[config.mk]
export PLATFORM = ihp-sg13g2
export DESIGN_NAME = fcs32_16_tx
export DESIGN_NICKNAME = d
export VERILOG_FILES = /design/src/rtl/fcs32_16_tx.sv
export SDC_FILE = /design/constraint.sdc
export NUM_CORES = 1
export LEC_CHECK = 0
export ABC_AREA = 1
export BUFFER_PORTS_ARGS = -buffer_cell sg13g2_buf_2
export CAP_MARGIN = 20
export CORE_ASPECT_RATIO = 1.5
export CORE_MARGIN = 17
export CORE_UTILIZATION = 55
export DETAILED_ROUTE_END_ITERATION = 10
export GPL_ROUTABILITY_DRIVEN = 0
export PLACE_DENSITY = 0.74
export SYNTH_ARGS = -nofsm -noshare
export SYNTH_HDL_FRONTEND = slang
export SYNTH_SLANG_ARGS = --single-unit
[constraint.sdc]
create_clock -name pclk_i -period 2.4 [get_ports pclk_i]
set_input_delay 0 -clock pclk_i [delete_from_list [all_inputs] [get_ports pclk_i]]
set_output_delay 0 -clock pclk_i [all_outputs]
set_load 0.005 [all_outputs]
[src/rtl/fcs32_16_tx.sv]
// Transmit-side FCS inserter for the 16-bit framed datapath: forwards payload words
// and appends the two-word Ethernet CRC-32 FCS after the last payload word.
module fcs32_16_tx #(
    parameter logic [31:0] CRC_INIT = 32'hFFFF_FFFF
) (
    input  logic        pclk_i,
    input  logic        rst_n_i,
    input  logic [15:0] data_i,
    input  logic        sof_i,
    input  logic        eof_i,
    input  logic        vld_i,
    output logic        rdy_o,
    output logic [15:0] data_o,
    output logic        sof_o,
    output logic        eof_o,
    output logic        vld_o,
    input  logic        rdy_i,
    output logic        seq_err_o
);

    localparam int unsigned DW = 16;
    localparam int unsigned CW = 32;

    typedef enum logic [1:0] {
        S_IDLE,
        S_DATA,
        S_FCS_HI,
        S_FCS_LO
    } state_t;

    // CRC-32 (poly 04C11DB7) advanced by one 16-bit word, word MSB first.
    function automatic logic [CW-1:0] fcs32_16(input logic [DW-1:0] d, input logic [CW-1:0] c);
        logic [CW-1:0] r;
        r = c;
        for (int i = DW - 1; i >= 0; i--) begin
            if (r[CW-1] ^ d[i]) r = {r[CW-2:0], 1'b0} ^ 32'h04C1_1DB7;
            else                r = {r[CW-2:0], 1'b0};
        end
        return r;
    endfunction

    // Final FCS value: bit-reversed and complemented CRC register.
    function automatic logic [CW-1:0] fcs32_brev(input logic [CW-1:0] c);
        logic [CW-1:0] r;
        for (int i = 0; i < int'(CW); i++) r[i] = ~c[CW-1-i];
        return r;
    endfunction

    state_t          state, state_nxt;
    logic [CW-1:0]   crc, crc_nxt;
    logic [DW-1:0]   data_nxt;
    logic            sof_nxt, eof_nxt, vld_nxt, seq_err_nxt;
    logic            slot_free, accept;
    logic [CW-1:0]   fcs;

    assign slot_free = !vld_o || rdy_i;
    assign rdy_o     = ((state == S_IDLE) || (state == S_DATA)) && slot_free;
    assign accept    = vld_i && rdy_o;
    assign fcs       = fcs32_brev(crc);

    // State, CRC and output register stage.
    always_ff @(posedge pclk_i or negedge rst_n_i) begin
        if (!rst_n_i) begin
            state     <= S_IDLE;
            crc       <= CRC_INIT;
            data_o    <= '0;
            sof_o     <= 1'b0;
            eof_o     <= 1'b0;
            vld_o     <= 1'b0;
            seq_err_o <= 1'b0;
        end else begin
            state     <= state_nxt;
            crc       <= crc_nxt;
            data_o    <= data_nxt;
            sof_o     <= sof_nxt;
            eof_o     <= eof_nxt;
            vld_o     <= vld_nxt;
            seq_err_o <= seq_err_nxt;
        end
    end

    // Next state; the output slot holds its beat until downstream takes it.
    always_comb begin
        state_nxt   = state;
        crc_nxt     = crc;
        data_nxt    = data_o;
        sof_nxt     = sof_o;
        eof_nxt     = eof_o;
        vld_nxt     = vld_o && !rdy_i;
        seq_err_nxt = 1'b0;
        case (state)
            S_IDLE: begin
                if (accept) begin
                    if (sof_i) begin
                        crc_nxt   = fcs32_16(data_i, CRC_INIT);
                        data_nxt  = data_i;
                        sof_nxt   = 1'b1;
                        eof_nxt   = 1'b0;
                        vld_nxt   = 1'b1;
                        state_nxt = eof_i ? S_FCS_HI : S_DATA;
                    end else begin
                        seq_err_nxt = 1'b1;
                    end
                end
            end
            S_DATA: begin
                if (accept) begin
                    // A sof here abandons the current frame and restarts the CRC.
                    crc_nxt     = fcs32_16(data_i, sof_i ? CRC_INIT : crc);
                    data_nxt    = data_i;
                    sof_nxt     = sof_i;
                    eof_nxt     = 1'b0;
                    vld_nxt     = 1'b1;
                    seq_err_nxt = sof_i;
                    if (eof_i) state_nxt = S_FCS_HI;
                end
            end
            S_FCS_HI: begin
                if (slot_free) begin
                    data_nxt  = fcs[31:16];
                    sof_nxt   = 1'b0;
                    eof_nxt   = 1'b0;
                    vld_nxt   = 1'b1;
                    state_nxt = S_FCS_LO;
                end
            end
            S_FCS_LO: begin
                if (slot_free) begin
                    data_nxt  = fcs[15:0];
                    sof_nxt   = 1'b0;
                    eof_nxt   = 1'b1;
                    vld_nxt   = 1'b1;
                    state_nxt = S_IDLE;
                end
            end
            default: state_nxt = S_IDLE;
        endcase
    end

endmodule

==> metrics.cfg, run 1 <==
[layout]
final_layout_size_suffix_gt1_frac = 0.0964
synthToLayoutAreaGrowth_pct = 4.49
fill_cells = 1086
finalNetCount = 914
num_antenna_cells = 0
postLayoutCoreUtil = 0.588

[yosys]
avgSynthCellArea_um2 = 12.8
syn_area_um2 = 10500
dominantRegCellSynth = dfrbpq_1
syn-num-nets = 842
yosysTopAreaCell = dfrbpq_1
netlist_top_cells_area = dfrbpq_1, xnor2_1, nand2_1
ys_warn_count = 1
netlist_instances = 820
synth_top_area_frac = 0.252
seq_area_frac_synth = 0.252
ys_types = 29
synth-seq-cells = 54

[sta]
min_period_over_period = 0.889
fin_tns_setup_ps = 0
min_period_ps = 2130
fmax_ghz = 0.469
rsz0062_at_grt = false
slew_viol_final = 0
hold_violations = 0
worstMarginPinSlew_ps = 400
relSlewSlack = 0.841
skew_ps = 4.43
finalSetupViolCount = 0
drv_fanout = 0

[route]
via_per_inst = 6.61
post_drt_wl_per_cell_um = 29.4
ant_nets = 0
drtIter0Drc = 519
drc = 0
vias = 5895
drt_first_pass_iters = 5
routed_wl_um = 26300

[power]
p_per_area_nw_per_um2 = 684
ir_worst_vdd_mv = 13.4
p_leak_nw = 527

[die]
die_w_um = 147
start_util = 0.562
rows = 44
nWellTaps = 0
die-area_um2 = 29800
ios = 43
coreArea_um2 = 18700
die_y_um = 203

[clocking]
clockBufferDepth = 2
cts_tree = built
numCtsBuffers = 9
post_cts.repair.setup_buffers = 0
cts_hold_buf = 1
clock_latency_ps = 180
cts_resized = 0
cts_root_buf = buf_8
htree_levels = 3
path_clk_slew_ps = 30
cts.sinks = 54

[global_routing]
antenna_found_initial = 0
grt_util_all_layers = 0.120
grt_pass1_vias = 5535
overflow = 0
grt_pass1_wl_um = 39200
grt_max_degree = 9

[place]
dpl.hpwl_um = 22200
io_buffers = 42

[setup_path]
cp_max_fo = 8
cp-start-kind = register
r2r-start = crc[31]
critPathRequiredTime_ps = 2460
end_kind = register
rrSetupSlack_ps = 270
crit_arrival_ps = 2190
worstSetupPathType = register to register
crit_start = crc[31]

[hold_path]
hp-class = input pin to asynchronous set/reset pin

[run]
max_cap_viol_count = 0

[outcome]
status = finished clean

## cells by family (layout without fill, tap and decap cells)
kind of cell | count (synthesis) | count (layout) | share of synthesized area
AND/OR/NAND/NOR | 346 | 346 | 0.267
XOR/XNOR | 208 | 208 | 0.287
AO/OA/AOI/OAI | 112 | 112 | 0.106
buffers and inverters | 100 | 172 | 0.0879
flip-flops | 54 | 54 | 0.252
## where the power goes
part / internal (mW) / switching, mW
registers: 1.80 / 0.219
clock network: 0.278 / 0.217
logic: 1.91 / 3.08
## synthesized netlist by cell type (3+ instances only)
cell and count:
a21oi_1 34, buf_8 8, nand2b_1 19, and2_1 7, nor2b_1 3, xor2_1 45
a221oi_1 16, nand2_2 27, inv_1 54, dfrbpq_1 54, xnor2_1 163, nor2_1 37
buf_2 5, nor3_1 5, buf_1 19, a22oi_1 3, nand3_1 56, nand2_1 187
o21ai_1 58, buf_4 8
## sequential cells by signal, summed over array words and instances (netlist names)
signal     flops
state          2
seq_err_o      1
crc           32
data_o        16
eof_o          1
sof_o          1
vld_o          1
## metal layers
layer | vias up | GRT usage | wire, µm
Metal5 | - | 0 | 21
Metal3 | 362 | 0.153 | 9660
Metal2 | 2727 | 0.322 | 13000
Metal1 | 2802 | - | -
Metal4 | 4 | 0.0292 | 3580
## final timing paths
check,end,depth (start not counted)
max in group asynchronous,crc[17],4
worst min-delay path,crc[22],1
worst max-delay path,crc[6],17
min in group pclk_i,vld_o,4
worst max register to register,crc[6],17
worst min register to register,data_o[11],2
## final cells by class
type / instances / area, µm² / share of cell area
clock buffer: 9 / 212 / 0.0193
sequential: 54 / 2650 / 0.241
timing repair buffer: 104 / 842 / 0.0767
inverter: 57 / 330 / 0.0301
clock inverter: 2 / 10.9 / 0.000992
multi-input combinational: 666 / 6930 / 0.632
## critical path, stage by stage, from the launching register on
cell	delay [ps]
dfrbpq_1	220
nand2_1	70
nand2_1	50
nand2_2	190
buf_1	180
xnor2_1	210
nand2_1	120
nand2_1	80
nand2_1	60
nand2_2	170
nand2_2	100
nand2_2	130
nand2_1	60
nand2_1	100
xnor2_1	120
nand2_1	50
nand2_1	70
nand2_1	40
## metrics by stage
stage	std cells	cell area (µm²)	hold slack, ps	setup slack [ps]	total power, mW
final	892	11000	47.6	267	7.51
after global routing	892	11000	36.5	92.7	8.04
after CTS	892	11000	32.2	293	7.43
after detailed placement	880	10700	194	268	6.90
after global placement	880	10700	192	328	6.79
after floorplan	820	10500	97.0	796	5.71
## placed cells by master (no fill, tap or decap), types with 16 or more instances in the layout
| cell | netlist | final |
|---|---|---|
| a21oi_1 | 34 | 34 |
| a221oi_1 | 16 | 16 |
| buf_1 | 19 | 60 |
| buf_2 | 5 | 43 |
| dfrbpq_1 | 54 | 54 |
| inv_1 | 54 | 56 |
| nand2_1 | 187 | 187 |
| nand2_2 | 27 | 27 |
| nand2b_1 | 19 | 19 |
| nand3_1 | 56 | 56 |
| nor2_1 | 37 | 37 |
| o21ai_1 | 58 | 58 |
| xnor2_1 | 163 | 163 |
| xor2_1 | 45 | 45 |
Power figures use the tool's default switching activity.
==> run 2, diff against run 1 <==
--- a/config.mk
+++ b/config.mk
@@ -11,8 +11,10 @@
 export CORE_ASPECT_RATIO = 1.5
 export CORE_MARGIN = 17
 export CORE_UTILIZATION = 55
+export CTS_BUF_LIST = sg13g2_buf_2 sg13g2_buf_4 sg13g2_buf_8
 export DETAILED_ROUTE_END_ITERATION = 10
 export GPL_ROUTABILITY_DRIVEN = 0
+export MAX_ROUTING_LAYER = Metal4
 export PLACE_DENSITY = 0.74
 export SYNTH_ARGS = -nofsm -noshare
 export SYNTH_HDL_FRONTEND = slang
==> run 2 against run 1 <==
- routed wire length increased by 0.27%
- clock power about the same
- count of clock-buffer cells in the layout unchanged
- global-route usage increased by 4.6 points
- hold slack improved by 2.2 ps
- first-iteration DRC count increased by 19%
- register-to-register slack about the same
- critical path type unchanged
- largest cell class unchanged
- highest routed layer is now Metal4
==> metrics.cfg, run 2 (same netlist as run 1, synthesis figures left out) <==
[outcome]
status = finished clean  ; unchanged

[die]
start_util = 0.562  ; unchanged
die_y_um = 203  ; unchanged
die-area_um2 = 29800  ; unchanged
ios = 43  ; unchanged
coreArea_um2 = 18700  ; unchanged
nWellTaps = 0  ; unchanged
die_w_um = 147  ; unchanged
rows = 44  ; unchanged

[sta]
rsz0062_at_grt = false  ; unchanged
skew_ps = 4.60  ; was 4.43 ps
min_period_over_period = 0.883  ; was 0.889
slew_viol_final = 0  ; unchanged
min_period_ps = 2120  ; was 2130 ps
hold_violations = 0  ; unchanged
drv_fanout = 0  ; unchanged
fin_tns_setup_ps = 0  ; unchanged
finalSetupViolCount = 0  ; unchanged
worstMarginPinSlew_ps = 402  ; was 400 ps
relSlewSlack = 0.840  ; was 0.841
fmax_ghz = 0.472  ; was 0.469 GHz

[route]
vias = 5873  ; was 5,895
post_drt_wl_per_cell_um = 29.5  ; was 29.4 µm
drtIter0Drc = 618  ; was 519
via_per_inst = 6.58  ; was 6.61
routed_wl_um = 26300  ; about the same
ant_nets = 0  ; unchanged
drc = 0  ; unchanged
drt_first_pass_iters = 4  ; was 5

[clocking]
cts_hold_buf = 1  ; unchanged
cts_resized = 0  ; unchanged
numCtsBuffers = 9  ; unchanged
cts.sinks = 54  ; unchanged
clock_latency_ps = 180  ; about the same
post_cts.repair.setup_buffers = 0  ; unchanged
htree_levels = 3  ; unchanged
cts_root_buf = buf_8  ; unchanged
path_clk_slew_ps = 30  ; about the same
clockBufferDepth = 2  ; unchanged
cts_tree = built  ; unchanged

[setup_path]
crit_chain = nand2_1 > nand2_1 > nand2_2 > buf_1 > xnor2_1 > nand2_1 > nand2_1 > nand2_1 > nand2_2 > nand2_2 > nand2_2 > nand2_1 > nand2_1 > xnor2_1 > nand2_1 > nand2_1 > nand2_1  ; unchanged
cp-start-kind = register  ; unchanged
crit_start = crc[31]  ; unchanged
slowest_stage = dfrbpq_1  ; unchanged
crit_path_max_incr_delay_ps = 210  ; was 220 ps
cp_max_fo = 8  ; unchanged
r2r-start = crc[31]  ; unchanged
cpMostUsedCell = nand2_1  ; unchanged
worstSetupPathType = register to register  ; unchanged
crit_arrival_ps = 2180  ; was 2190 ps
end_kind = register  ; unchanged
critPathRequiredTime_ps = 2460  ; about the same

[layout]
reg.largest.list = crc: 32 flops, data_o: 16 flops, state: 2 flops  ; unchanged
largest_register = crc  ; unchanged
final_common_cell = nand2_1  ; unchanged
finalNetCount = 914  ; unchanged
fin_cells = 892  ; unchanged
synthToLayoutAreaGrowth_pct = 4.49  ; unchanged
final_cell_mix = nand2_1, xnor2_1, buf_1, o21ai_1  ; unchanged
largest_register_ffs = 32  ; unchanged
fill_cells = 1086  ; unchanged
num_antenna_cells = 0  ; unchanged
final_layout_size_suffix_gt1_frac = 0.0964  ; unchanged

[global_routing]
grt_pass1_wl_um = 39300  ; was 39,200 µm
overflow = 0  ; unchanged
grt_util_all_layers = 0.166  ; was 0.120
grt_pass1_vias = 5576  ; was 5,535
grt_max_degree = 9  ; unchanged
antenna_found_initial = 0  ; unchanged

[hold_path]
hp-class = input pin to asynchronous set/reset pin  ; unchanged

[power]
ir_worst_vdd_mv = 13.6  ; was 13.4 mV
p_leak_nw = 527  ; unchanged
p_per_area_nw_per_um2 = 684  ; about the same

[place]
dpl.hpwl_um = 22200  ; unchanged
place_inst = 880  ; unchanged
io_buffers = 42  ; unchanged

[run]
max_cap_viol_count = 0  ; unchanged

run 2: cell counts in the layout (fill, tap and decap cells not counted):
Identical to the previous run, type by type.
run 2: layout make-up:
type / count / area (µm²) / area share
Clock buffer: 9 / 212 / 0.0193
Clock inverter: 2 / 10.9 / 0.000992
Inverter: 57 / 330 / 0.0301
Multi-Input combinational cell: 666 / 6930 / 0.632
Sequential cell: 54 / 2650 / 0.241
Timing Repair Buffer: 104 / 842 / 0.0767
run 2: power by group:
part | switching (mW) | internal [mW]
combinational | 3.08 | 1.91
clock | 0.216 | 0.278
sequential | 0.214 | 1.80
total | 3.51 | 3.99
run 2: layer usage:
metal / track usage / up-vias / wire (µm) / part of all wire
Metal3: 0.153 / 352 / 9740 / 0.37
Metal1: - / 2789 / - / -
Metal5: - / - / 0 / 0
Metal2: 0.321 / 2732 / 13100 / 0.50
Metal4: 0.0285 / 0 / 3510 / 0.13
run 2: final timing paths:
path,endpoint,slack [ps],depth (start not counted)
worst min register to register,data_o[11],290,2
worst max-delay path,crc[6],280,17
max in group asynchronous,crc[17],1530,4
worst max register to register,crc[6],280,17
worst min-delay path,crc[22],50,1
min in group pclk_i,vld_o,50,4
run 2: stage by stage:
step	cell area, µm²	setup WS [ps]	hold slack (ps)	total power [mW]	util
4_1_cts	11000	293	32.2	7.43	0.588
6_report	11000	280	49.7	7.50	0.588
3_5_place_dp	10700	268	194	6.90	0.575
5_1_grt	11000	92.7	36.4	8.04	0.588
3_3_place_gp	10700	328	192	6.79	0.575
2_1_floorplan	10500	796	97.0	5.71	-
run 2: worst max-delay path: cells and delay by family (launching register included):
kind / cells / cell delay [ps]
buffers and inverters: 1 / 180
DFF: 1 / 210
and+or+nand+nor: 14 / 1290
xor gates and xnor gates: 2 / 320
==> run 3, diff against run 2 <==
==> constraint.sdc (replaced) <==
create_clock -name pclk_i -period 2 [get_ports pclk_i]
set_input_delay 0 -clock pclk_i [delete_from_list [all_inputs] [get_ports pclk_i]]
set_output_delay 0 -clock pclk_i [all_outputs]
set_load 0.005 [all_outputs]
==> run 3 against run 2 <==
- via count is 4.9% higher
- final area grew 3.7%
- sequential share of layout area shrank 0.86 points
- clock power grew 22%
- hold slack worse by 30 ps
- die area unchanged
- fmax increased by 12%
- critical path depth fell by 1
- critical endpoint is now crc[28]
- largest cell class unchanged
==> metrics.cfg, run 3 (same netlist as run 1, synthesis figures left out) <==
[layout]
fill_cells = 1053  ; was 1,086
final_cell_mix = nand2_1, xnor2_1, buf_1, o21ai_1, nand3_1  ; was nand2_1, xnor2_1, buf_1, o21ai_1
largest_register = crc  ; unchanged
final_layout_size_suffix_gt1_frac = 0.111  ; was 0.0964
finalNetCount = 962  ; was 914
reg.largest.list = crc: 32 flops, data_o: 16 flops, state: 2 flops  ; unchanged
largest_register_ffs = 32  ; unchanged
num_antenna_cells = 0  ; unchanged
final_common_cell = nand2_1  ; unchanged
fin_cells = 940  ; was 892
design_area_um2 = 11400  ; was 11,000 µm²
synthToLayoutAreaGrowth_pct = 8.36  ; was 4.49%

[route]
metal4WireLength_um = 4620  ; was 3510 µm
drt_first_pass_iters = 5  ; was 4
via_per_inst = 6.55  ; was 6.58
metal3_wirelength_um = 10400  ; was 9740 µm
ant_nets = 0  ; unchanged
vias = 6161  ; was 5,873
drtIter0Drc = 476  ; was 618
drt-metal2-wl_um = 12900  ; was 13,100 µm
drc = 0  ; unchanged
routed_wl_um = 27900  ; was 26,300 µm
post_drt_wl_per_cell_um = 29.7  ; was 29.5 µm

[setup_path]
critPathRequiredTime_ps = 2050  ; was 2460 ps
crit_arrival_ps = 1940  ; was 2180 ps
cp-start-kind = register  ; unchanged
end_kind = register  ; unchanged
worstSetupPathType = register to register  ; unchanged
cp_max_fo = 8  ; unchanged

[die]
start_util = 0.562  ; unchanged
nWellTaps = 0  ; unchanged
die_y_um = 203  ; unchanged
coreArea_um2 = 18700  ; unchanged
rows = 44  ; unchanged
ios = 43  ; unchanged
die_w_um = 147  ; unchanged
die-area_um2 = 29800  ; unchanged

[place]
place_ws_ps = -84.4  ; was 268 ps
io_buffers = 42  ; unchanged
post_dp_cell_area_um2 = 10900  ; was 10,700 µm²
place_inst = 900  ; was 880
dpl.hpwl_um = 23400  ; was 22,200 µm

[clocking]
numCtsBuffers = 9  ; unchanged
path_clk_slew_ps = 30  ; about the same
cts_tree = built  ; unchanged
cts.sinks = 54  ; unchanged
clockBufferDepth = 2  ; unchanged
cts_root_buf = buf_8  ; unchanged
htree_levels = 3  ; unchanged
clock_latency_ps = 180  ; about the same
cts_hold_buf = 0  ; was 1

[hold_path]
hp-class = input pin to register  ; was input pin to asynchronous set/reset pin

[outcome]
status = finished clean  ; unchanged

[global_routing]
antenna_found_initial = 0  ; unchanged
overflow = 0  ; unchanged
grt_pass1_vias = 5598  ; was 5,576
grt_max_degree = 9  ; unchanged
grt_util_all_layers = 0.174  ; was 0.166
grt_pass1_wl_um = 40900  ; was 39,300 µm

[power]
p_per_area_nw_per_um2 = 825  ; was 684 nW/µm²
p_leak_nw = 512  ; was 527 nW
ir_worst_vdd_mv = 19.5  ; was 13.6 mV
p_total_mw = 9.38  ; was 7.50 mW

[sta]
finalWorstSetupSlack_ps = 114  ; was 280 ps
worstMarginPinSlew_ps = 332  ; was 402 ps
drv_fanout = 0  ; unchanged
relSlewSlack = 0.868  ; was 0.840
hold_violations = 0  ; unchanged
min_period_ps = 1890  ; was 2120 ps
min_period_over_period = 0.943  ; was 0.883
slew_viol_final = 0  ; unchanged
skew_ps = 5.33  ; was 4.60 ps
finalSetupViolCount = 0  ; unchanged
fin_hold_ws_ps = 20.0  ; was 49.7 ps
rsz0062_at_grt = true  ; was false
fmax_ghz = 0.530  ; was 0.472 GHz

[run]
max_cap_viol_count = 0  ; unchanged

## run 3: final cells by class
class	count	area, µm²	area share
timing repair buffer	152	1230	0.108
sequential	54	2650	0.232
clock inverter	2	10.9	0.000956
clock buffer	9	212	0.0187
multi-input combinational	666	6950	0.611
inverter	57	332	0.0292
## run 3: path summary, 6_finish.rpt
kind / startpoint / end / slack (ps) / depth (start not counted)
max: crc[31] / crc[28] / 110 / 16
min: vld_i / seq_err_o / 20 / 3
max reg2reg: crc[31] / crc[28] / 110 / 16
min reg2reg: data_o[11] / data_o[11] / 290 / 2
max in group asynchronous: rst_n_i / crc[11] / 1370 / 3
min in group asynchronous: rst_n_i / crc[29] / 60 / 1
## run 3: worst max-delay path, cell delays in order (launching register included)
cell and delay [ps]:
dfrbpq_1 210, nand3_1 110, nand2_2 70, buf_8 90
buf_4 110, xnor2_1 140, nand2_1 130, nand2_1 80
nand2_1 70, nand2_2 110, nand2_1 130, nand2_2 110
buf_2 110, a21oi_1 60, o21ai_1 50, nand3_1 110
o21ai_1 60
## run 3: power by group
group / switching [mW] / internal, mW
Clock: 0.271 / 0.334
Sequential: 0.239 / 2.16
Combinational: 3.84 / 2.54
## run 3: routing by layer
metal   track usage  vias to the layer above  part of all wire
Metal2        0.323                     2814              0.46
Metal1            -                     2891                 -
Metal4       0.0427                        0              0.17
Metal5            -                        -                 0
Metal3        0.162                      456              0.37
## run 3: what timing repair did
action,4_1_cts,5_1_grt
resized for setup,1,7
setup buffers,3,26
pin swaps,3,12
setup endpoints to repair,7,22
## run 3: metrics by stage
stage | utilization | setup TNS, ps
2_1_floorplan | - | 0
3_3_place_gp | 0.584 | -41.1
3_5_place_dp | 0.584 | -277
4_1_cts | 0.597 | 0
5_1_grt | 0.609 | -111
6_report | 0.609 | 0
